## src/rtl/time_counter.sv

```systemverilog
// time_counter: BCD time-of-day clock (HH:MM:SS) with a simple set mode.
//
// A prescaler divides clk by PRESCALE to produce one-second steps while in
// RUN. mode_btn walks RUN -> SET_HOUR -> SET_MIN -> RUN; inc_btn bumps the
// field being set. Leaving SET_MIN restarts the seconds at 00 with a fresh
// prescaler, so the minute boundary lines up with the moment of setting.
//
// Parameters:
//   PRESCALE  clk cycles per one-second step (2..65535)
// Ports:
//   clk       rising-edge clock
//   reset     synchronous, active-high reset
//   mode_btn  one-cycle pulse, advances the set-mode state
//   inc_btn   one-cycle pulse, increments the field being set
//   sec_bcd   seconds, packed BCD 00..59
//   min_bcd   minutes, packed BCD 00..59
//   hour_bcd  hours, packed BCD 00..23
//   set_mode  00 RUN, 01 SET_HOUR, 10 SET_MIN
//   sec_tick  one-cycle pulse with the first cycle a new RUN seconds value shows
//   day_wrap  one-cycle pulse with the first cycle 00:00:00 shows after 23:59:59
// All outputs come straight from registers.

module time_counter #(
    parameter int PRESCALE = 100
) (
    input  logic       clk,
    input  logic       reset,
    input  logic       mode_btn,
    input  logic       inc_btn,
    output logic [7:0] sec_bcd,
    output logic [7:0] min_bcd,
    output logic [7:0] hour_bcd,
    output logic [1:0] set_mode,
    output logic       sec_tick,
    output logic       day_wrap
);

    typedef enum logic [1:0] {
        RUN      = 2'b00,
        SET_HOUR = 2'b01,
        SET_MIN  = 2'b10
    } mode_t;

    localparam logic [15:0] PS_LAST = 16'(PRESCALE - 1);

    mode_t       mode_reg,     mode_next;
    logic [15:0] prescale_reg, prescale_next;
    logic [7:0]  sec_reg,      sec_next;
    logic [7:0]  min_reg,      min_next;
    logic [7:0]  hour_reg,     hour_next;
    logic        sec_tick_reg, sec_tick_next;
    logic        day_wrap_reg, day_wrap_next;

    logic [8:0]  sec_inc, min_inc, hour_inc;

    // Packed-BCD increment with roll-over at max_v.
    // Returns {wrapped, next_value}; wrapped is set when max_v rolls to 00.
    function automatic logic [8:0] bcd_inc(input logic [7:0] v, input logic [7:0] max_v);
        logic [8:0] r;
        if (v == max_v) begin
            r = {1'b1, 8'h00};
        end else if (v[3:0] == 4'd9) begin
            r = {1'b0, v[7:4] + 4'd1, 4'h0};
        end else begin
            r = {1'b0, v[7:4], v[3:0] + 4'd1};
        end
        return r;
    endfunction

    assign sec_inc  = bcd_inc(sec_reg,  8'h59);
    assign min_inc  = bcd_inc(min_reg,  8'h59);
    assign hour_inc = bcd_inc(hour_reg, 8'h23);

    always_ff @(posedge clk) begin
        if (reset) begin
            mode_reg     <= RUN;
            prescale_reg <= 16'd0;
            sec_reg      <= 8'h00;
            min_reg      <= 8'h00;
            hour_reg     <= 8'h00;
            sec_tick_reg <= 1'b0;
            day_wrap_reg <= 1'b0;
        end else begin
            mode_reg     <= mode_next;
            prescale_reg <= prescale_next;
            sec_reg      <= sec_next;
            min_reg      <= min_next;
            hour_reg     <= hour_next;
            sec_tick_reg <= sec_tick_next;
            day_wrap_reg <= day_wrap_next;
        end
    end

    always_comb begin
        mode_next     = mode_reg;
        prescale_next = prescale_reg;
        sec_next      = sec_reg;
        min_next      = min_reg;
        hour_next     = hour_reg;
        sec_tick_next = 1'b0;
        day_wrap_next = 1'b0;

        case (mode_reg)
            RUN: begin
                if (mode_btn) begin
                    // Entering set mode wins over a due second step so the
                    // displayed time is carried over unchanged.
                    mode_next     = SET_HOUR;
                    prescale_next = 16'd0;
                end else if (prescale_reg == PS_LAST) begin
                    prescale_next = 16'd0;
                    sec_next      = sec_inc[7:0];
                    sec_tick_next = 1'b1;
                    if (sec_inc[8]) begin
                        min_next = min_inc[7:0];
                        if (min_inc[8]) begin
                            hour_next     = hour_inc[7:0];
                            day_wrap_next = hour_inc[8];
                        end
                    end
                end else begin
                    prescale_next = prescale_reg + 16'd1;
                end
            end
            SET_HOUR: begin
                prescale_next = 16'd0;
                if (mode_btn) begin
                    mode_next = SET_MIN;
                end else if (inc_btn) begin
                    hour_next = hour_inc[7:0];
                end
            end
            SET_MIN: begin
                prescale_next = 16'd0;
                if (mode_btn) begin
                    mode_next = RUN;
                    sec_next  = 8'h00;
                end else if (inc_btn) begin
                    // Minute edits wrap on their own; no carry into hours.
                    min_next = min_inc[7:0];
                end
            end
            default: begin
                mode_next     = RUN;
                prescale_next = 16'd0;
            end
        endcase
    end

    assign sec_bcd  = sec_reg;
    assign min_bcd  = min_reg;
    assign hour_bcd = hour_reg;
    assign set_mode = mode_reg;
    assign sec_tick = sec_tick_reg;
    assign day_wrap = day_wrap_reg;

endmodule
```

## config.mk

```make
export PLATFORM = ihp-sg13g2
export DESIGN_NAME = time_counter
export DESIGN_NICKNAME = d
export VERILOG_FILES = /design/src/rtl/time_counter.sv
export SDC_FILE = /design/constraint.sdc
export NUM_CORES = 1
export LEC_CHECK = 0
export ABC_AREA = 1
export BUFFER_PORTS_ARGS = -buffer_cell sg13g2_buf_2
export CORE_MARGIN = 35
export CORE_UTILIZATION = 55
export CTS_CLUSTER_DIAMETER = 60
export CTS_CLUSTER_SIZE = 5
export DETAILED_ROUTE_END_ITERATION = 6
export PLACE_DENSITY = 0.88
export SYNTH_ARGS = -nofsm -noshare
export SYNTH_HDL_FRONTEND = slang
export SYNTH_SLANG_ARGS = --single-unit
```

## constraint.sdc

```tcl
create_clock -name clk -period 1.7 [get_ports clk]
set_input_delay 0.17 -clock clk [delete_from_list [all_inputs] [get_ports clk]]
set_output_delay 0.17 -clock clk [all_outputs]
set_load 0.005 [all_outputs]
```

## ihp-sg13g2_excerpts/config.mk

```make
# From ihp-sg13g2/config.mk (excerpt)
# The design's config.mk overrides what is set with ?=.
export DONT_USE_CELLS += \
sg13g2_lgcp_1 \
sg13g2_sighold \
sg13g2_slgcp_1 \
sg13g2_dfrbp_2
export IO_PLACER_V ?= Metal2
export IO_PLACER_H ?= Metal3
export MIN_ROUTING_LAYER    ?= Metal2
export MAX_ROUTING_LAYER    ?= Metal5
```

## ihp-sg13g2_excerpts/tech.lef

```lef
# From ihp-sg13g2/lef/sg13g2_tech.lef (excerpt)
LAYER Metal2
  TYPE ROUTING ;
  DIRECTION VERTICAL ;
  PITCH 0.48 ;
  WIDTH 0.20 ;
END Metal2
LAYER Metal3
  TYPE ROUTING ;
  DIRECTION HORIZONTAL ;
  PITCH 0.42 ;
  WIDTH 0.20 ;
END Metal3
LAYER Metal4
  TYPE ROUTING ;
  DIRECTION VERTICAL ;
  PITCH 0.48 ;
  WIDTH 0.20 ;
END Metal4
LAYER Metal5
  TYPE ROUTING ;
  DIRECTION HORIZONTAL ;
  PITCH 0.42 ;
  WIDTH 0.20 ;
END Metal5
# From ihp-sg13g2/lef/sg13g2_stdcell.lef (excerpt)
SITE CoreSite
  CLASS CORE ;
  SIZE 0.48 BY 3.78 ;
END CoreSite
```

## ihp-sg13g2_excerpts/setRC.tcl

```tcl
# From ihp-sg13g2/setRC.tcl (excerpt)
# kohm/um and pF/um, for estimates until the routed wires are extracted.
set_layer_rc -layer Metal2 -resistance 2.53519E-03 -capacitance 1.69121E-04
set_layer_rc -layer Metal3 -resistance 1.54329E-03 -capacitance 1.82832E-04
set_layer_rc -layer Metal4 -resistance 6.31424E-04 -capacitance 1.66454E-04
set_layer_rc -layer Metal5 -resistance 6.84051E-04 -capacitance 8.57431E-05
set_wire_rc -signal -resistance 2.07259E-03 -capacitance 1.73072E-04
set_wire_rc -clock -resistance 2.48603E-03 -capacitance 1.44812E-04
```

## ihp-sg13g2_excerpts/cells.lib

```liberty
/* Parts of the Liberty data used for synthesis and timing (excerpt, values as in the source). It
   holds, for a selection of cell families, the type with the most instances after synthesis of run
   1. Some cells of the worst setup path after layout of run 1 are included. Some of that path's
   arcs have their delay table, with only the index points near the path's slews and loads. Further
   tables are examples, with their first few index points only. Everything else is left out. */
/* ihp-sg13g2/lib/sg13g2_stdcell_typ_1p20V_25C.lib */
library (sg13g2_stdcell_typ_1p20V_25C) {
  delay_model : table_lookup;
  capacitive_load_unit (1,pf);
  leakage_power_unit : "1pW";
  time_unit : "1ns";
  voltage_unit : "1V";
  nom_temperature : 25;
  nom_voltage : 1.2;
  operating_conditions (sg13g2_stdcell_typ_1p20V_25C) {
    process : 1;
    temperature : 25;
    voltage : 1.2;
  }
  lu_table_template (TIMING_DELAY_7x7ds1) {
    variable_1 : input_net_transition;
    variable_2 : total_output_net_capacitance;
  }
  power_lut_template (passive_POWER_7x1ds1) {
    variable_1 : input_transition_time;
  }
  cell (sg13g2_a21oi_1) {
    area : 9.072;
    cell_leakage_power : 114.477;
    pin (Y) {
      direction : "output";
      function : "!((A1*A2)+B1)";
    }
    pin (A1) {
      direction : "input";
      capacitance : 0.00301392;
    }
    pin (A2) {
      direction : "input";
      capacitance : 0.00304949;
    }
    pin (B1) {
      direction : "input";
      capacitance : 0.00287829;
    }
  }
  cell (sg13g2_dfrbpq_1) {
    area : 48.9888;
    cell_leakage_power : 510.516;
    pin (Q) {
      direction : "output";
      function : "IQ";
      timing () {
        related_pin : "CLK";
        timing_sense : non_unate;
        timing_type : rising_edge;
        cell_rise (TIMING_DELAY_7x7ds1) {
          index_1 ("0.0186, 0.0966, 0.174");
          index_2 ("0.001, 0.0234");
          values ( \
            "0.156312, 0.221556", \
            "0.193883, 0.259702", \
            "0.219552, 0.28525" \
          );
        }
      }
    }
    pin (CLK) {
      direction : "input";
      capacitance : 0.00276968;
      internal_power () {
        rise_power (passive_POWER_7x1ds1) {
          index_1 ("0.0186, 0.0966");
          values ( \
            "0.0110468, 0.0106605" \
          );
        }
      }
    }
    pin (D) {
      direction : "input";
      capacitance : 0.00141962;
    }
    pin (RESET_B) {
      direction : "input";
      capacitance : 0.00508666;
    }
    ff (IQ,IQN) {
      clear : "RESET_B'";
      clocked_on : "CLK";
      next_state : "D";
    }
  }
  cell (sg13g2_inv_1) {
    area : 5.4432;
    cell_leakage_power : 63.0032;
    pin (Y) {
      direction : "output";
      function : "!(A)";
    }
    pin (A) {
      direction : "input";
      capacitance : 0.00286745;
    }
  }
  cell (sg13g2_nand2_1) {
    area : 7.2576;
    cell_leakage_power : 81.2456;
    pin (Y) {
      direction : "output";
      function : "!(A*B)";
    }
    pin (A) {
      direction : "input";
      capacitance : 0.00288593;
    }
    pin (B) {
      direction : "input";
      capacitance : 0.00297812;
    }
  }
  cell (sg13g2_nand2_2) {
    area : 10.8864;
    pin (Y) {
      direction : "output";
      function : "!(A*B)";
      timing () {
        related_pin : "A";
        timing_sense : negative_unate;
        timing_type : combinational;
        cell_fall (TIMING_DELAY_7x7ds1) {
          index_1 ("0.0186, 0.0966, 0.174");
          index_2 ("0.001, 0.0468");
          values ( \
            "0.027759, 0.128487", \
            "0.0486642, 0.169885", \
            "0.0604594, 0.205843" \
          );
        }
      }
    }
    pin (A) {
      direction : "input";
      capacitance : 0.00559162;
    }
    pin (B) {
      direction : "input";
      capacitance : 0.00571313;
    }
  }
  cell (sg13g2_nand2b_2) {
    area : 14.5152;
    pin (Y) {
      direction : "output";
      function : "!(!A_N*B)";
      timing () {
        related_pin : "B";
        timing_sense : negative_unate;
        timing_type : combinational;
        cell_rise (TIMING_DELAY_7x7ds1) {
          index_1 ("0.0186, 0.0966");
          index_2 ("0.001, 0.0468");
          values ( \
            "0.0202435, 0.0865096", \
            "0.0386663, 0.129232" \
          );
        }
      }
    }
    pin (A_N) {
      direction : "input";
      capacitance : 0.00219968;
    }
    pin (B) {
      direction : "input";
      capacitance : 0.00561566;
    }
  }
  cell (sg13g2_nand4_1) {
    area : 10.8864;
    pin (Y) {
      direction : "output";
      function : "!(A*B*C*D)";
      timing () {
        related_pin : "C";
        timing_sense : negative_unate;
        timing_type : combinational;
        cell_fall (TIMING_DELAY_7x7ds1) {
          index_1 ("0.0186, 0.0966, 0.174");
          index_2 ("0.001, 0.0234");
          values ( \
            "0.0791897, 0.257114", \
            "0.10484, 0.287102", \
            "0.122763, 0.31317" \
          );
        }
      }
      timing () {
        related_pin : "D";
        timing_sense : negative_unate;
        timing_type : combinational;
        cell_fall (TIMING_DELAY_7x7ds1) {
          index_1 ("0.0966, 0.174");
          index_2 ("0.001, 0.0234");
          values ( \
            "0.108794, 0.289985", \
            "0.1265, 0.313436" \
          );
        }
      }
    }
    pin (A) {
      direction : "input";
      capacitance : 0.00287103;
    }
    pin (B) {
      direction : "input";
      capacitance : 0.00301034;
    }
    pin (C) {
      direction : "input";
      capacitance : 0.00302907;
    }
    pin (D) {
      direction : "input";
      capacitance : 0.00299934;
    }
  }
  cell (sg13g2_nor2_1) {
    area : 7.2576;
    cell_leakage_power : 82.9235;
    pin (Y) {
      direction : "output";
      function : "!(A+B)";
    }
    pin (A) {
      direction : "input";
      capacitance : 0.00304068;
    }
    pin (B) {
      direction : "input";
      capacitance : 0.00291906;
    }
  }
  cell (sg13g2_nor2b_2) {
    area : 12.7008;
    pin (Y) {
      direction : "output";
      function : "!(A+!B_N)";
      timing () {
        related_pin : "B_N";
        timing_sense : positive_unate;
        timing_type : combinational;
        cell_rise (TIMING_DELAY_7x7ds1) {
          index_1 ("0.0186, 0.0966");
          index_2 ("0.001, 0.0468, 0.078");
          values ( \
            "0.0785573, 0.213982, 0.30378", \
            "0.116584, 0.252127, 0.34221" \
          );
        }
      }
    }
    pin (A) {
      direction : "input";
      capacitance : 0.00567165;
    }
    pin (B_N) {
      direction : "input";
      capacitance : 0.00268047;
    }
  }
  cell (sg13g2_nor3_2) {
    area : 16.3296;
    pin (Y) {
      direction : "output";
      function : "!(A+B+C)";
      timing () {
        related_pin : "C";
        timing_sense : negative_unate;
        timing_type : combinational;
        cell_rise (TIMING_DELAY_7x7ds1) {
          index_1 ("0.0186, 0.0966, 0.174, 0.3294");
          index_2 ("0.001, 0.0468, 0.078");
          values ( \
            "0.0462979, 0.253526, 0.390759", \
            "0.0695274, 0.282839, 0.420789", \
            "0.0837911, 0.313448, 0.451341", \
            "0.103388, 0.372808, 0.514885" \
          );
        }
      }
    }
    pin (A) {
      direction : "input";
      capacitance : 0.00575969;
    }
    pin (B) {
      direction : "input";
      capacitance : 0.0057518;
    }
    pin (C) {
      direction : "input";
      capacitance : 0.00557185;
    }
  }
}
```

Yosys cells after proc, flatten, opt, wreduce, memory -nomap -nowiden
Cells that the tools add are included.

Output and inout bits: 28. Flip-flop bits (word level): 44. Input bits: 4. Word-level logic and storage cells: 79.

Bitwise logic cells: 4. Add/sub/neg operators: 7. Reductions and logical operators: 11. Muxes and demuxes: 28. Equality and inequality tests: 21.

Operators with widths (count): $mux 8 (17); $pmux 8 s2 (3); $mux 9 (3); $add 4x1->4 const B (6); $ne 2x2->1 const B (11); $add 16x1->16 const B (1); $eq 16x7->1 const B (1); $eq 8x7->1 const B (2); $eq 4x4->1 const B (3); $eq 8x6->1 const B (1); $reduce_and 7->1 (1); $mux 2 (3); $pmux 2 s3 (1); $reduce_and 6->1 (1); $reduce_or 6->1 (1); $reduce_and 5->1 (1); $not 1->1 (4); $reduce_and 4->1 (1); $reduce_bool 2->1 (2); $reduce_or 4->1 (1); $ne 3x3->1 const B (1); $reduce_and 3->1 (1); $reduce_or 3->1 (1); $eq 2x1->1 const B (1); 3 further kinds (3).

Longest topological paths before layout
Gate-level depths: netlist of run 1.

Word-level depth: 8. Gate-level depth with buffers: 12. Gate-level depth less buffers: 11.

Worst setup path after synthesis of run 1
Ideal clock, no wire load.

Path type: reg2reg. Start point: register prescale_reg[2]. End point: register prescale_reg[15]. Stages on the path, launching flop included: 10. Arrival time: 1.188 ns. Slack: 0.393 ns. Path through: dfrbpq_1 inv_1 nor3_2 nand4_1 nor3_2 nand4_1 nor3_2 nand2_2 nand2b_2 nor2b_2.

Cells in the longest elaborated chain, start to end: 2. Elaborated cells between the ends (all ways): 3. Those cells by class: 1 x add/sub; 1 x eq/ne; 1 x reduce/logical.

Ends and longest elaborated chain: start: declaration (RTL line 47) `logic [15:0] prescale_reg, prescale_next;`; start signal: assignment (RTL line 85) `prescale_reg <= prescale_next;`; parallel branches: the longest is 2 deep, another holds $add 16x1->16.

Several ways; the timed one is not identified. A chain may end at the register's enable or synchronous reset.

Worst setup path after layout of run 1
Start point: register prescale_reg[0]. End point: register prescale_reg[15].

The elaborated chain is that of the path after synthesis.

Cells and area after synthesis of run 1, for the excerpt's cell types
Cells by type: inv_1 (count 50, area 272.2 µm²); dfrbpq_1 (count 44, area 2155.5 µm²); nand2_1 (count 43, area 312.1 µm²); nor2_1 (count 37, area 268.5 µm²); a21oi_1 (count 27, area 244.9 µm²); nand4_1 (count 6, area 65.3 µm²); nor3_2 (count 3, area 49.0 µm²); nand2_2 (count 2, area 21.8 µm²); nand2b_2 (count 1, area 14.5 µm²); nor2b_2 (count 1, area 12.7 µm²); other types (14) (count 85, area 827.4 µm²); all cells (count 299, area 4243.9 µm²).

Worst setup path after layout of run 1, arc by arc
Extracted parasitics: loads include the wires, and delays are computed at the effective capacitance, not at the whole load.

Path type: reg2reg. Clock arrival at the launching flip-flop: 0.2266 ns.

Arc by arc: dfrbpq_1 (arc CLK->Q, edge in and out rise->rise, wire delay to the input 0.0000 ns, input slew 0.0455 ns, fanout 3, load capacitance 0.0149 pF, cell delay 0.2097 ns); nand2_2 (arc A->Y, edge in and out rise->fall, wire delay to the input 0.0002 ns, input slew 0.0688 ns, fanout 4, load capacitance 0.0207 pF, cell delay 0.0902 ns); nor3_2 (arc C->Y, edge in and out fall->rise, wire delay to the input 0.0002 ns, input slew 0.0780 ns, fanout 4, load capacitance 0.0194 pF, cell delay 0.1489 ns); nand4_1 (arc D->Y, edge in and out rise->fall, wire delay to the input 0.0002 ns, input slew 0.1558 ns, fanout 2, load capacitance 0.0091 pF, cell delay 0.1896 ns); nor3_2 (arc C->Y, edge in and out fall->rise, wire delay to the input 0.0001 ns, input slew 0.1363 ns, fanout 4, load capacitance 0.0185 pF, cell delay 0.1616 ns); nand4_1 (arc C->Y, edge in and out rise->fall, wire delay to the input 0.0002 ns, input slew 0.1576 ns, fanout 3, load capacitance 0.0140 pF, cell delay 0.2282 ns); nor3_2 (arc C->Y, edge in and out fall->rise, wire delay to the input 0.0001 ns, input slew 0.1879 ns, fanout 4, load capacitance 0.0195 pF, cell delay 0.1798 ns); nand2_2 (arc A->Y, edge in and out rise->fall, wire delay to the input 0.0002 ns, input slew 0.1699 ns, fanout 2, load capacitance 0.0100 pF, cell delay 0.0880 ns); nand2b_2 (arc B->Y, edge in and out fall->rise, wire delay to the input 0.0001 ns, input slew 0.0641 ns, fanout 1, load capacitance 0.0042 pF, cell delay 0.0367 ns); nor2b_2 (arc B_N->Y, edge in and out rise->rise, wire delay to the input 0.0000 ns, input slew 0.0281 ns, fanout 1, load capacitance 0.0020 pF, cell delay 0.0863 ns).

Arrival time: 1.6470 ns. Required time: 1.8113 ns. Slack: 0.1643 ns.

==> results of run 1 <==
where the power goes:
| group | total, mW | switching (mW) | internal, mW |
|---|---|---|---|
| combinational | 0.0567 | 0.0420 | 0.0147 |
| sequential | 1.41 | 0.00430 | 1.40 |
| clock | 0.434 | 0.232 | 0.202 |
per-layer routing:
layer	global-route usage	wire length, um	vias up	part of all wire
Metal1	-	-	1145	-
Metal5	0	23	-	0.0031
Metal2	0.104	3850	866	0.52
Metal3	0.0632	3230	53	0.44
Metal4	0	279	2	0.038
logic make-up after synthesis:
kind of cell,after synthesis,share of synthesized area
xor+xnor,4,0.0137
flops,44,0.508
other cells,1,0.00171
simple gates,157,0.321
buf+inv,55,0.0735
compound gates,38,0.0821
worst max-delay path: stages (launching register included):
cell and delay [ns]:
dfrbpq_1 0.21, nand2_2 0.09, nor3_2 0.15, nand4_1 0.19, nor3_2 0.16, nand4_1 0.23, nor3_2 0.18, nand2_2 0.09
nand2b_2 0.04, nor2b_2 0.09
repair_timing:
item / CTS / global route
resized for setup: 0 / 2
setup endpoints to repair: 0 / 9
setup buffers: 0 / 3
layout make-up:
| cell class | instances | area (um2) |
|---|---|---|
| clock buffer | 9 | 131 |
| clock inverter | 4 | 21.8 |
| fill | 366 | 2220 |
| inverter | 50 | 272 |
| multi-input combinational | 199 | 1780 |
| sequential | 44 | 2160 |
| tie | 44 | 319 |
| timing repair buffer | 41 | 361 |
final timing paths:
kind | from | to | cells after the start
setup reg to reg | prescale_reg[0] | prescale_reg[15] | 9
setup / recovery | prescale_reg[0] | prescale_reg[15] | 9
hold reg to reg | prescale_reg[0] | prescale_reg[0] | 1
hold / removal | mode_btn | set_mode[0] | 2
per-stage QoR:
step	util	total power [mW]	setup TNS, ns	cell area, um2
2_1_floorplan	-	1.46	0	4560
3_3_place_gp	0.667	1.48	0	4850
5_1_grt	0.694	1.96	-0.00337	5040
6_report	0.694	1.90	0	5040
3_5_place_dp	0.667	1.48	0	4850
4_1_cts	0.688	1.91	0	5000
cells in the final DEF (no fill, tap or decap):
| cell | instances |
|---|---|
| nor3_1 | 28 |
| nand2b_1 | 6 |
| nor2_1 | 37 |
| o21ai_1 | 10 |
| and3_1 | 1 |
| inv_1 | 54 |
| buf_1 | 9 |
| buf_4 | 10 |
| nor2b_2 | 2 |
| nor4_1 | 4 |
| a21o_1 | 1 |
| nor2b_1 | 3 |
| xor2_1 | 1 |
| buf_2 | 31 |
| nand2b_2 | 1 |
| nor4_2 | 3 |
| xnor2_1 | 3 |
| dfrbpq_1 | 44 |
| a21oi_1 | 27 |
| nand2_1 | 43 |
| nor3_2 | 3 |
| nand4_1 | 6 |
| nand2_2 | 2 |
| tiehi | 44 |
| nand3_1 | 18 |
==> results.json, run 1 <==
{
  "status": "finished clean",
  "grt_pass1_vias": 1960,
  "ios": 32,
  "drv_slew": 0,
  "rsz0062_at_grt": "yes",
  "grt-ovfl-total": 0,
  "layout_min_cycle_time_ns": 1.54,
  "dr_total_vias": 2066,
  "drv_cap": 0,
  "cts_tree": "done",
  "die_w_um": 158,
  "ys_types": 24,
  "worst-setup-path-type": "reg2reg",
  "setup_violations": 0,
  "post-route-period-util": 0.903,
  "routedWlPerCell_um": 18.9,
  "syn_area_um2": 4240,
  "numCtsBuffers": 9,
  "ys_seq_area_frac": 0.508,
  "crit_required_ns": 1.81,
  "finalWorstSetupSlack_ns": 0.164,
  "rows": 22,
  "drt-pass1-iter-count": 4,
  "timing.hold.ws_ns": 0.104,
  "via_per_inst": 5.28,
  "ir_worst_vdd_mv": 3.31,
  "hold_buffers": 0,
  "power_density_nw_per_um2": 376,
  "synth_common_cells": "inv_1, dfrbpq_1, nand2_1",
  "hold_violations": 0,
  "syn_area_per_cell_um2": 14.2,
  "synth_top_area_share": 0.508,
  "worstMarginPinSlew_ns": 0.261,
  "dpl.hpwl_mm": 5.96,
  "clk_latency_ns": 0.23,
  "largest_reg_flops": 16,
  "synth_area_leader_cell": "dfrbpq_1",
  "ant_nets": 0,
  "port_buffers": 31,
  "clkSinkCount": 44,
  "drc": 0,
  "ys_warn_count": 1,
  "nWellTaps": 0,
  "gp_congestion": 0.504,
  "hold_path.class": "in2reg",
  "cp-end-kind": "flop",
  "grt_max_degree": 9,
  "relSlewSlack": 0.896,
  "initial_core_util": 0.584,
  "netlist_top_cells_area": "dfrbpq_1, nand2_1, inv_1",
  "rrSetupSlack_ns": 0.16,
  "cts_max_level": 3,
  "die_area_um2": 24900,
  "timing.fmax_mhz": 651,
  "synth_cells": 299,
  "final_cells": 391,
  "p_leak_nw": 157,
  "coreArea_um2": 7260,
  "drv_fanout": 0,
  "syn2layout_area_growth_pct": 18.9,
  "grtUsageTotal": 0.0406,
  "fin_nets": 393,
  "setup.worst_path.start_class": "flop",
  "antenna_cells": 0,
  "grt_pass1_wl_mm": 11.5,
  "cp.arrival_ns": 1.65,
  "drtIter0Drc": 140,
  "critPathMaxFanout": 4,
  "synth_seq_cells": 44,
  "antenna_found_initial": 0,
  "die_h_um": 158,
  "clk_pin_slew_ns": 0.05,
  "place_ws_ns": 0.166,
  "clockBufferDepth": 2,
  "root_buffer": "buf_4",
  "layout-drive-gt1-share": 0.133,
  "clock_skew_ns": 0.00615,
  "yosysMostFrequentCell": "inv_1",
  "dp_cells": 375,
  "wl_mm": 7.39,
  "ys.flop_type": "dfrbpq_1"
}
(Power assumes the default switching activity.)
==> inputs of run 2 (changes only) <==
--- a/config.mk
+++ b/config.mk
@@ -8,11 +8,12 @@
 export ABC_AREA = 1
 export BUFFER_PORTS_ARGS = -buffer_cell sg13g2_buf_2
 export CORE_MARGIN = 35
-export CORE_UTILIZATION = 55
+export CORE_UTILIZATION = 40
 export CTS_CLUSTER_DIAMETER = 60
 export CTS_CLUSTER_SIZE = 5
 export DETAILED_ROUTE_END_ITERATION = 6
-export PLACE_DENSITY = 0.88
+export PLACE_DENSITY = 0.7
+export SLEW_MARGIN = 20
 export SYNTH_ARGS = -nofsm -noshare
 export SYNTH_HDL_FRONTEND = slang
 export SYNTH_SLANG_ARGS = --single-unit
==> run 2 against run 1 <==
  * Sequential share of layout area hardly changed
  * Worst setup slack worse by 0.016 ns
  * First-iteration DRC count down 44%
  * Fmax fell by 1.0%
  * Cell count increased by 0.77%
  * Critical endpoint is now min_bcd[2]
  * Largest power group unchanged
  * Via count shrank 0.77%
==> results.json, run 2 (same netlist as run 1, synthesis figures left out) <==
{
  "status": "finished clean",
  "worst-setup-path-type": "reg2reg",
  "critPathMaxFanout": 7,
  "setup.worst_path.start_class": "flop",
  "dpl.hpwl_mm": 6.12,
  "p_leak_nw": 330,
  "power_density_nw_per_um2": 376,
  "grt_pass1_vias": 2027,
  "ant_nets": 0,
  "p_clk_frac": 0.229,
  "timing.fmax_mhz": 644,
  "wl_mm": 7.71,
  "layout_min_cycle_time_ns": 1.55,
  "cp-endpoint": "min_bcd[2]",
  "syn2layout_area_growth_pct": 18.9,
  "layout_commonest_cell": "inv_1",
  "post-route-period-util": 0.913,
  "numCtsBuffers": 9,
  "grtUsageTotal": 0.0349,
  "r2r_cells": 10,
  "pwr-share-seq": 0.741,
  "r2r_end": "min_bcd[2]",
  "root_buffer": "buf_4",
  "clock_skew_ns": 0.00596,
  "grt-ovfl-total": 0,
  "drv_fanout": 0,
  "largest_reg_flops": 16,
  "rrSetupSlack_ns": 0.15,
  "ios": 32,
  "final_util": 0.500,
  "drv_slew": 0,
  "die_area_um2": 29900,
  "port_buffers": 31,
  "via_per_inst": 5.20,
  "fin_nets": 396,
  "metal3WireLength_mm": 3.44,
  "metal4_length_um": 58,
  "routedWlPerCell_um": 19.6,
  "worstMarginPinSlew_ns": 0.262,
  "layout-drive-gt1-share": 0.129,
  "ir_worst_vdd_mv": 2.90,
  "hold_path.class": "in2reg",
  "cts_max_level": 3,
  "hp-start": "mode_btn",
  "clockBufferDepth": 2,
  "drv_cap": 0,
  "dr_total_vias": 2050,
  "cp-end-kind": "flop",
  "rsz0062_at_grt": "no",
  "timing.hold.ws_ns": 0.113,
  "p_int_mw": 1.62,
  "coreArea_um2": 10100,
  "drt-pass1-iter-count": 4,
  "setup_violations": 0,
  "slowest_delay_ns": 0.24,
  "comb_power_share": 0.030,
  "grt_max_degree": 9,
  "path_cells": "inv_1 -> nor4_2 -> nand2_1 -> nor3_1 -> nand2_1 -> nand2_1 -> buf_1 -> inv_1 -> nor3_1 -> nor3_1",
  "cp.arrival_ns": 1.66,
  "crit_cells": 10,
  "relSlewSlack": 0.896,
  "nWellTaps": 0,
  "drtIter0Drc": 78,
  "startpoint": "sec_bcd[0]",
  "grt_pass1_wl_mm": 12.3,
  "initial_core_util": 0.420,
  "hold_violations": 0,
  "layout_common_cells": "inv_1, dfrbpq_1, tiehi, nand2_1, nor2_1",
  "path_delay_family": "simple AND/OR/NAND/NOR gates",
  "rows": 26,
  "cts_tree": "done",
  "setup_tns_ns": 0,
  "antenna_found_initial": 0,
  "clk_pin_slew_ns": 0.05,
  "metal2Wirelength_mm": 4.21,
  "switching_share": 0.147,
  "clkSinkCount": 44,
  "crit_slowest_cell": "dfrbpq_1",
  "drc": 0,
  "gp_congestion": 0.497,
  "crit_required_ns": 1.81,
  "timing.rr.start": "sec_bcd[0]",
  "p_sw_mw": 0.280,
  "die_h_um": 173,
  "antenna_cells": 0,
  "worst-path-buf-inv": 3,
  "clk_latency_ns": 0.23,
  "die_w_um": 173
}
run 2: cell count changes in the layout (fill, tap and decap cells not counted):
cell     before  now
buf_1         9   11
buf_2        31   33
buf_4        10    9
nor2b_1       3    4
nor2b_2       2    1
nor4_1        4    5
nor4_2        3    2
run 2: worst min path at each step:
stage,end,slack [ns],cells after the start
finish,set_mode[0],0.11,2
global route,set_mode[0],0.1,2
detailed placement,prescale_reg[0],0.27,1
floorplan,set_mode[0],0.24,1
CTS,set_mode[0],0.11,2
global placement,prescale_reg[0],0.27,1
run 2: cell type report:
| cell class | count | area, um2 |
|---|---|---|
| sequential | 44 | 2160 |
| fill | 600 | 5050 |
| tie | 44 | 319 |
| clock inverter | 4 | 21.8 |
| multi-input combinational | 199 | 1770 |
| inverter | 50 | 272 |
| timing repair buffer | 44 | 379 |
| clock buffer | 9 | 131 |
run 2: power groups by stage:
stage               Combinational, mW  Clock [mW]  Sequential (mW)
floorplan                      0.0369           0             1.43
global placement               0.0549           0             1.43
detailed placement             0.0557           0             1.43
CTS                            0.0558       0.450             1.41
global route                   0.0652       0.494             1.41
finish                         0.0569       0.434             1.41
run 2: layer usage:
| layer | vias to the layer above | part of all wire | track usage |
|---|---|---|---|
| Metal5 | - | 0 | 0 |
| Metal4 | 0 | 0.0075 | 0 |
| Metal3 | 22 | 0.45 | 0.0575 |
| Metal2 | 879 | 0.55 | 0.0849 |
| Metal1 | 1149 | - | - |
run 2: metrics by stage:
step | area (um2) | cells | setup WS, ns | power (mW)
global placement | 4860 | 376 | 0.0923 | 1.48
global route | 5050 | 394 | 0.000615 | 1.96
finish | 5050 | 394 | 0.148 | 1.90
floorplan | 4560 | 342 | 0.393 | 1.46
CTS | 5010 | 389 | 0.0902 | 1.91
detailed placement | 4860 | 376 | 0.106 | 1.48
run 2: what timing repair did:
action                                  CTS  global route
hold buffers                              0             0
endpoints found under the setup margin    0             5
setup buffers                             0             5
resized for setup                         0             1
run 2: worst register-to-register path, delay by kind of cell, from the launching register on:
kind	cells	stage delay [ns]
flip-flops	1	0.24
AND/OR/NAND/NOR	7	0.86
buffers and inverters	3	0.33
==> inputs of run 3 (changes only) <==
--- a/config.mk
+++ b/config.mk
@@ -7,12 +7,12 @@
 export LEC_CHECK = 0
 export ABC_AREA = 1
 export BUFFER_PORTS_ARGS = -buffer_cell sg13g2_buf_2
-export CORE_MARGIN = 35
+export CORE_MARGIN = 30
 export CORE_UTILIZATION = 40
 export CTS_CLUSTER_DIAMETER = 60
 export CTS_CLUSTER_SIZE = 5
 export DETAILED_ROUTE_END_ITERATION = 6
-export PLACE_DENSITY = 0.7
+export PLACE_DENSITY = 0.71
 export SLEW_MARGIN = 20
 export SYNTH_ARGS = -nofsm -noshare
 export SYNTH_HDL_FRONTEND = slang
==> run 3 against run 2 <==
  * Core utilization fell by 2.1 points
  * Count of clock-buffer cells in the layout unchanged
  * Worst hold slack got worse by 0.0050 ns
  * Critical path depth up 1
  * Sequential power hardly changed
  * Register-to-register slack improved by 0.02 ns
  * Sequential cell count unchanged
  * Design area down 0.54%
==> results.json, run 3 (same netlist as run 1, synthesis figures left out) <==
{
  "p_leak_nw": 352,
  "layout_min_cycle_time_ns": 1.53,
  "hold_buffers": 0,
  "ios": 32,
  "hold_violations": 0,
  "timing.fmax_mhz": 652,
  "grt_pass1_vias": 2051,
  "drv_fanout": 0,
  "fin_total_pwr_mw": 1.90,
  "cpMostUsedCell": "inv_1",
  "placed_cell_area_um2": 4860,
  "setup_violations": 0,
  "fillers": 652,
  "layout-drive-gt1-share": 0.131,
  "cp.arrival_ns": 1.63,
  "rsz0062_at_grt": "no",
  "power_density_nw_per_um2": 379,
  "initial_core_util": 0.405,
  "grt-ovfl-total": 0,
  "via_per_inst": 5.28,
  "cp-end-kind": "flop",
  "drv_cap": 0,
  "drtIter0Drc": 98,
  "status": "finished clean",
  "post-route-period-util": 0.902,
  "finalWorstSetupSlack_ns": 0.167,
  "grt_pass1_wl_mm": 11.9,
  "cts_tree": "done",
  "layout_common_cells": "inv_1, dfrbpq_1, tiehi, nand2_1, nor2_1",
  "clock_skew_ns": 0.00605,
  "critPathMaxFanout": 8,
  "dr_total_vias": 2053,
  "ant_nets": 0,
  "clk_pin_slew_ns": 0.05,
  "clk_latency_ns": 0.23,
  "relSlewSlack": 0.895,
  "layout_commonest_cell": "inv_1",
  "worst-setup-path-type": "reg2reg",
  "nWellTaps": 0,
  "clkSinkCount": 44,
  "die_w_um": 163,
  "metal3WireLength_mm": 3.25,
  "cts_setup_buffers": 0,
  "path_cells": "inv_1 -> nand4_1 -> nor4_2 -> nand2_1 -> inv_1 -> nand3_1 -> nand2_1 -> o21ai_1 -> inv_1 -> nand2b_1 -> a21oi_1",
  "crit_slowest_cell": "o21ai_1",
  "worst-path-buf-inv": 3,
  "metal2Wirelength_mm": 3.91,
  "numCtsBuffers": 9,
  "metal4_length_um": 129,
  "gp_congestion": 0.493,
  "setup_tns_ns": 0,
  "routedWlPerCell_um": 18.7,
  "drc": 0,
  "slowest_delay_ns": 0.19,
  "final_cell_area_um2": 5020,
  "path_delay_family": "simple AND/OR/NAND/NOR gates",
  "rows": 27,
  "grtUsageTotal": 0.0393,
  "worstMarginPinSlew_ns": 0.263,
  "root_buffer": "buf_4",
  "coreArea_um2": 10500,
  "fin_nets": 391,
  "drt-pass1-iter-count": 4,
  "die_h_um": 163,
  "syn2layout_area_growth_pct": 18.3,
  "hold_path.class": "in2reg",
  "ir_worst_vdd_mv": 2.74,
  "cts_max_level": 3,
  "clockBufferDepth": 2,
  "timing.hold.ws_ns": 0.108,
  "dpl.hpwl_mm": 5.78,
  "antenna_cells": 0,
  "drv_slew": 0,
  "crit_required_ns": 1.80,
  "largest_reg_flops": 16,
  "grt_max_degree": 9,
  "setup.worst_path.start_class": "flop",
  "wl_mm": 7.28,
  "place_ws_ns": 0.116,
  "die_area_um2": 26600,
  "antenna_found_initial": 0,
  "port_buffers": 31
}
[run 3: repair_timing]
item / 4_1_cts / 5_1_grt
hold endpoints to repair: 0 / 0
gates resized for setup: 0 / 2
endpoints found under the setup margin: 0 / 9
[run 3: stage by stage]
step | util | std cells
after global placement | 0.463 | 376
final | 0.479 | 389
after CTS | 0.478 | 389
after floorplan | - | 342
after global routing | 0.479 | 389
after detailed placement | 0.463 | 376
[run 3: cell type report]
cell class	count	area, um2	share of cell area
clock inverter	4	21.8	0.00434
clock buffer	9	131	0.0260
inverter	50	272	0.0542
timing repair buffer	39	341	0.0679
sequential	44	2160	0.429
multi-input combinational	199	1780	0.355
tie	44	319	0.0636
[run 3: final timing paths]
check	depth (start not counted)	end	slack, ns	startpoint
setup / recovery	11	sec_bcd[6]	0.17	prescale_reg[7]
hold / removal	2	set_mode[0]	0.11	mode_btn
setup reg to reg	11	sec_bcd[6]	0.17	prescale_reg[7]
hold reg to reg	1	prescale_reg[0]	0.29	prescale_reg[0]
[run 3: power breakdown]
part | internal, mW | switching [mW] | total [mW]
clock | 0.202 | 0.238 | 0.440
sequential | 1.40 | 0.00437 | 1.41
combinational | 0.0136 | 0.0409 | 0.0545
total | 1.62 | 0.283 | 1.90
[run 3: routing by layer]
metal / GRT usage / part of all wire
Metal3: 0.0624 / 0.45
Metal2: 0.0989 / 0.54
Metal4: 0 / 0.018
Metal5: 0 / 0
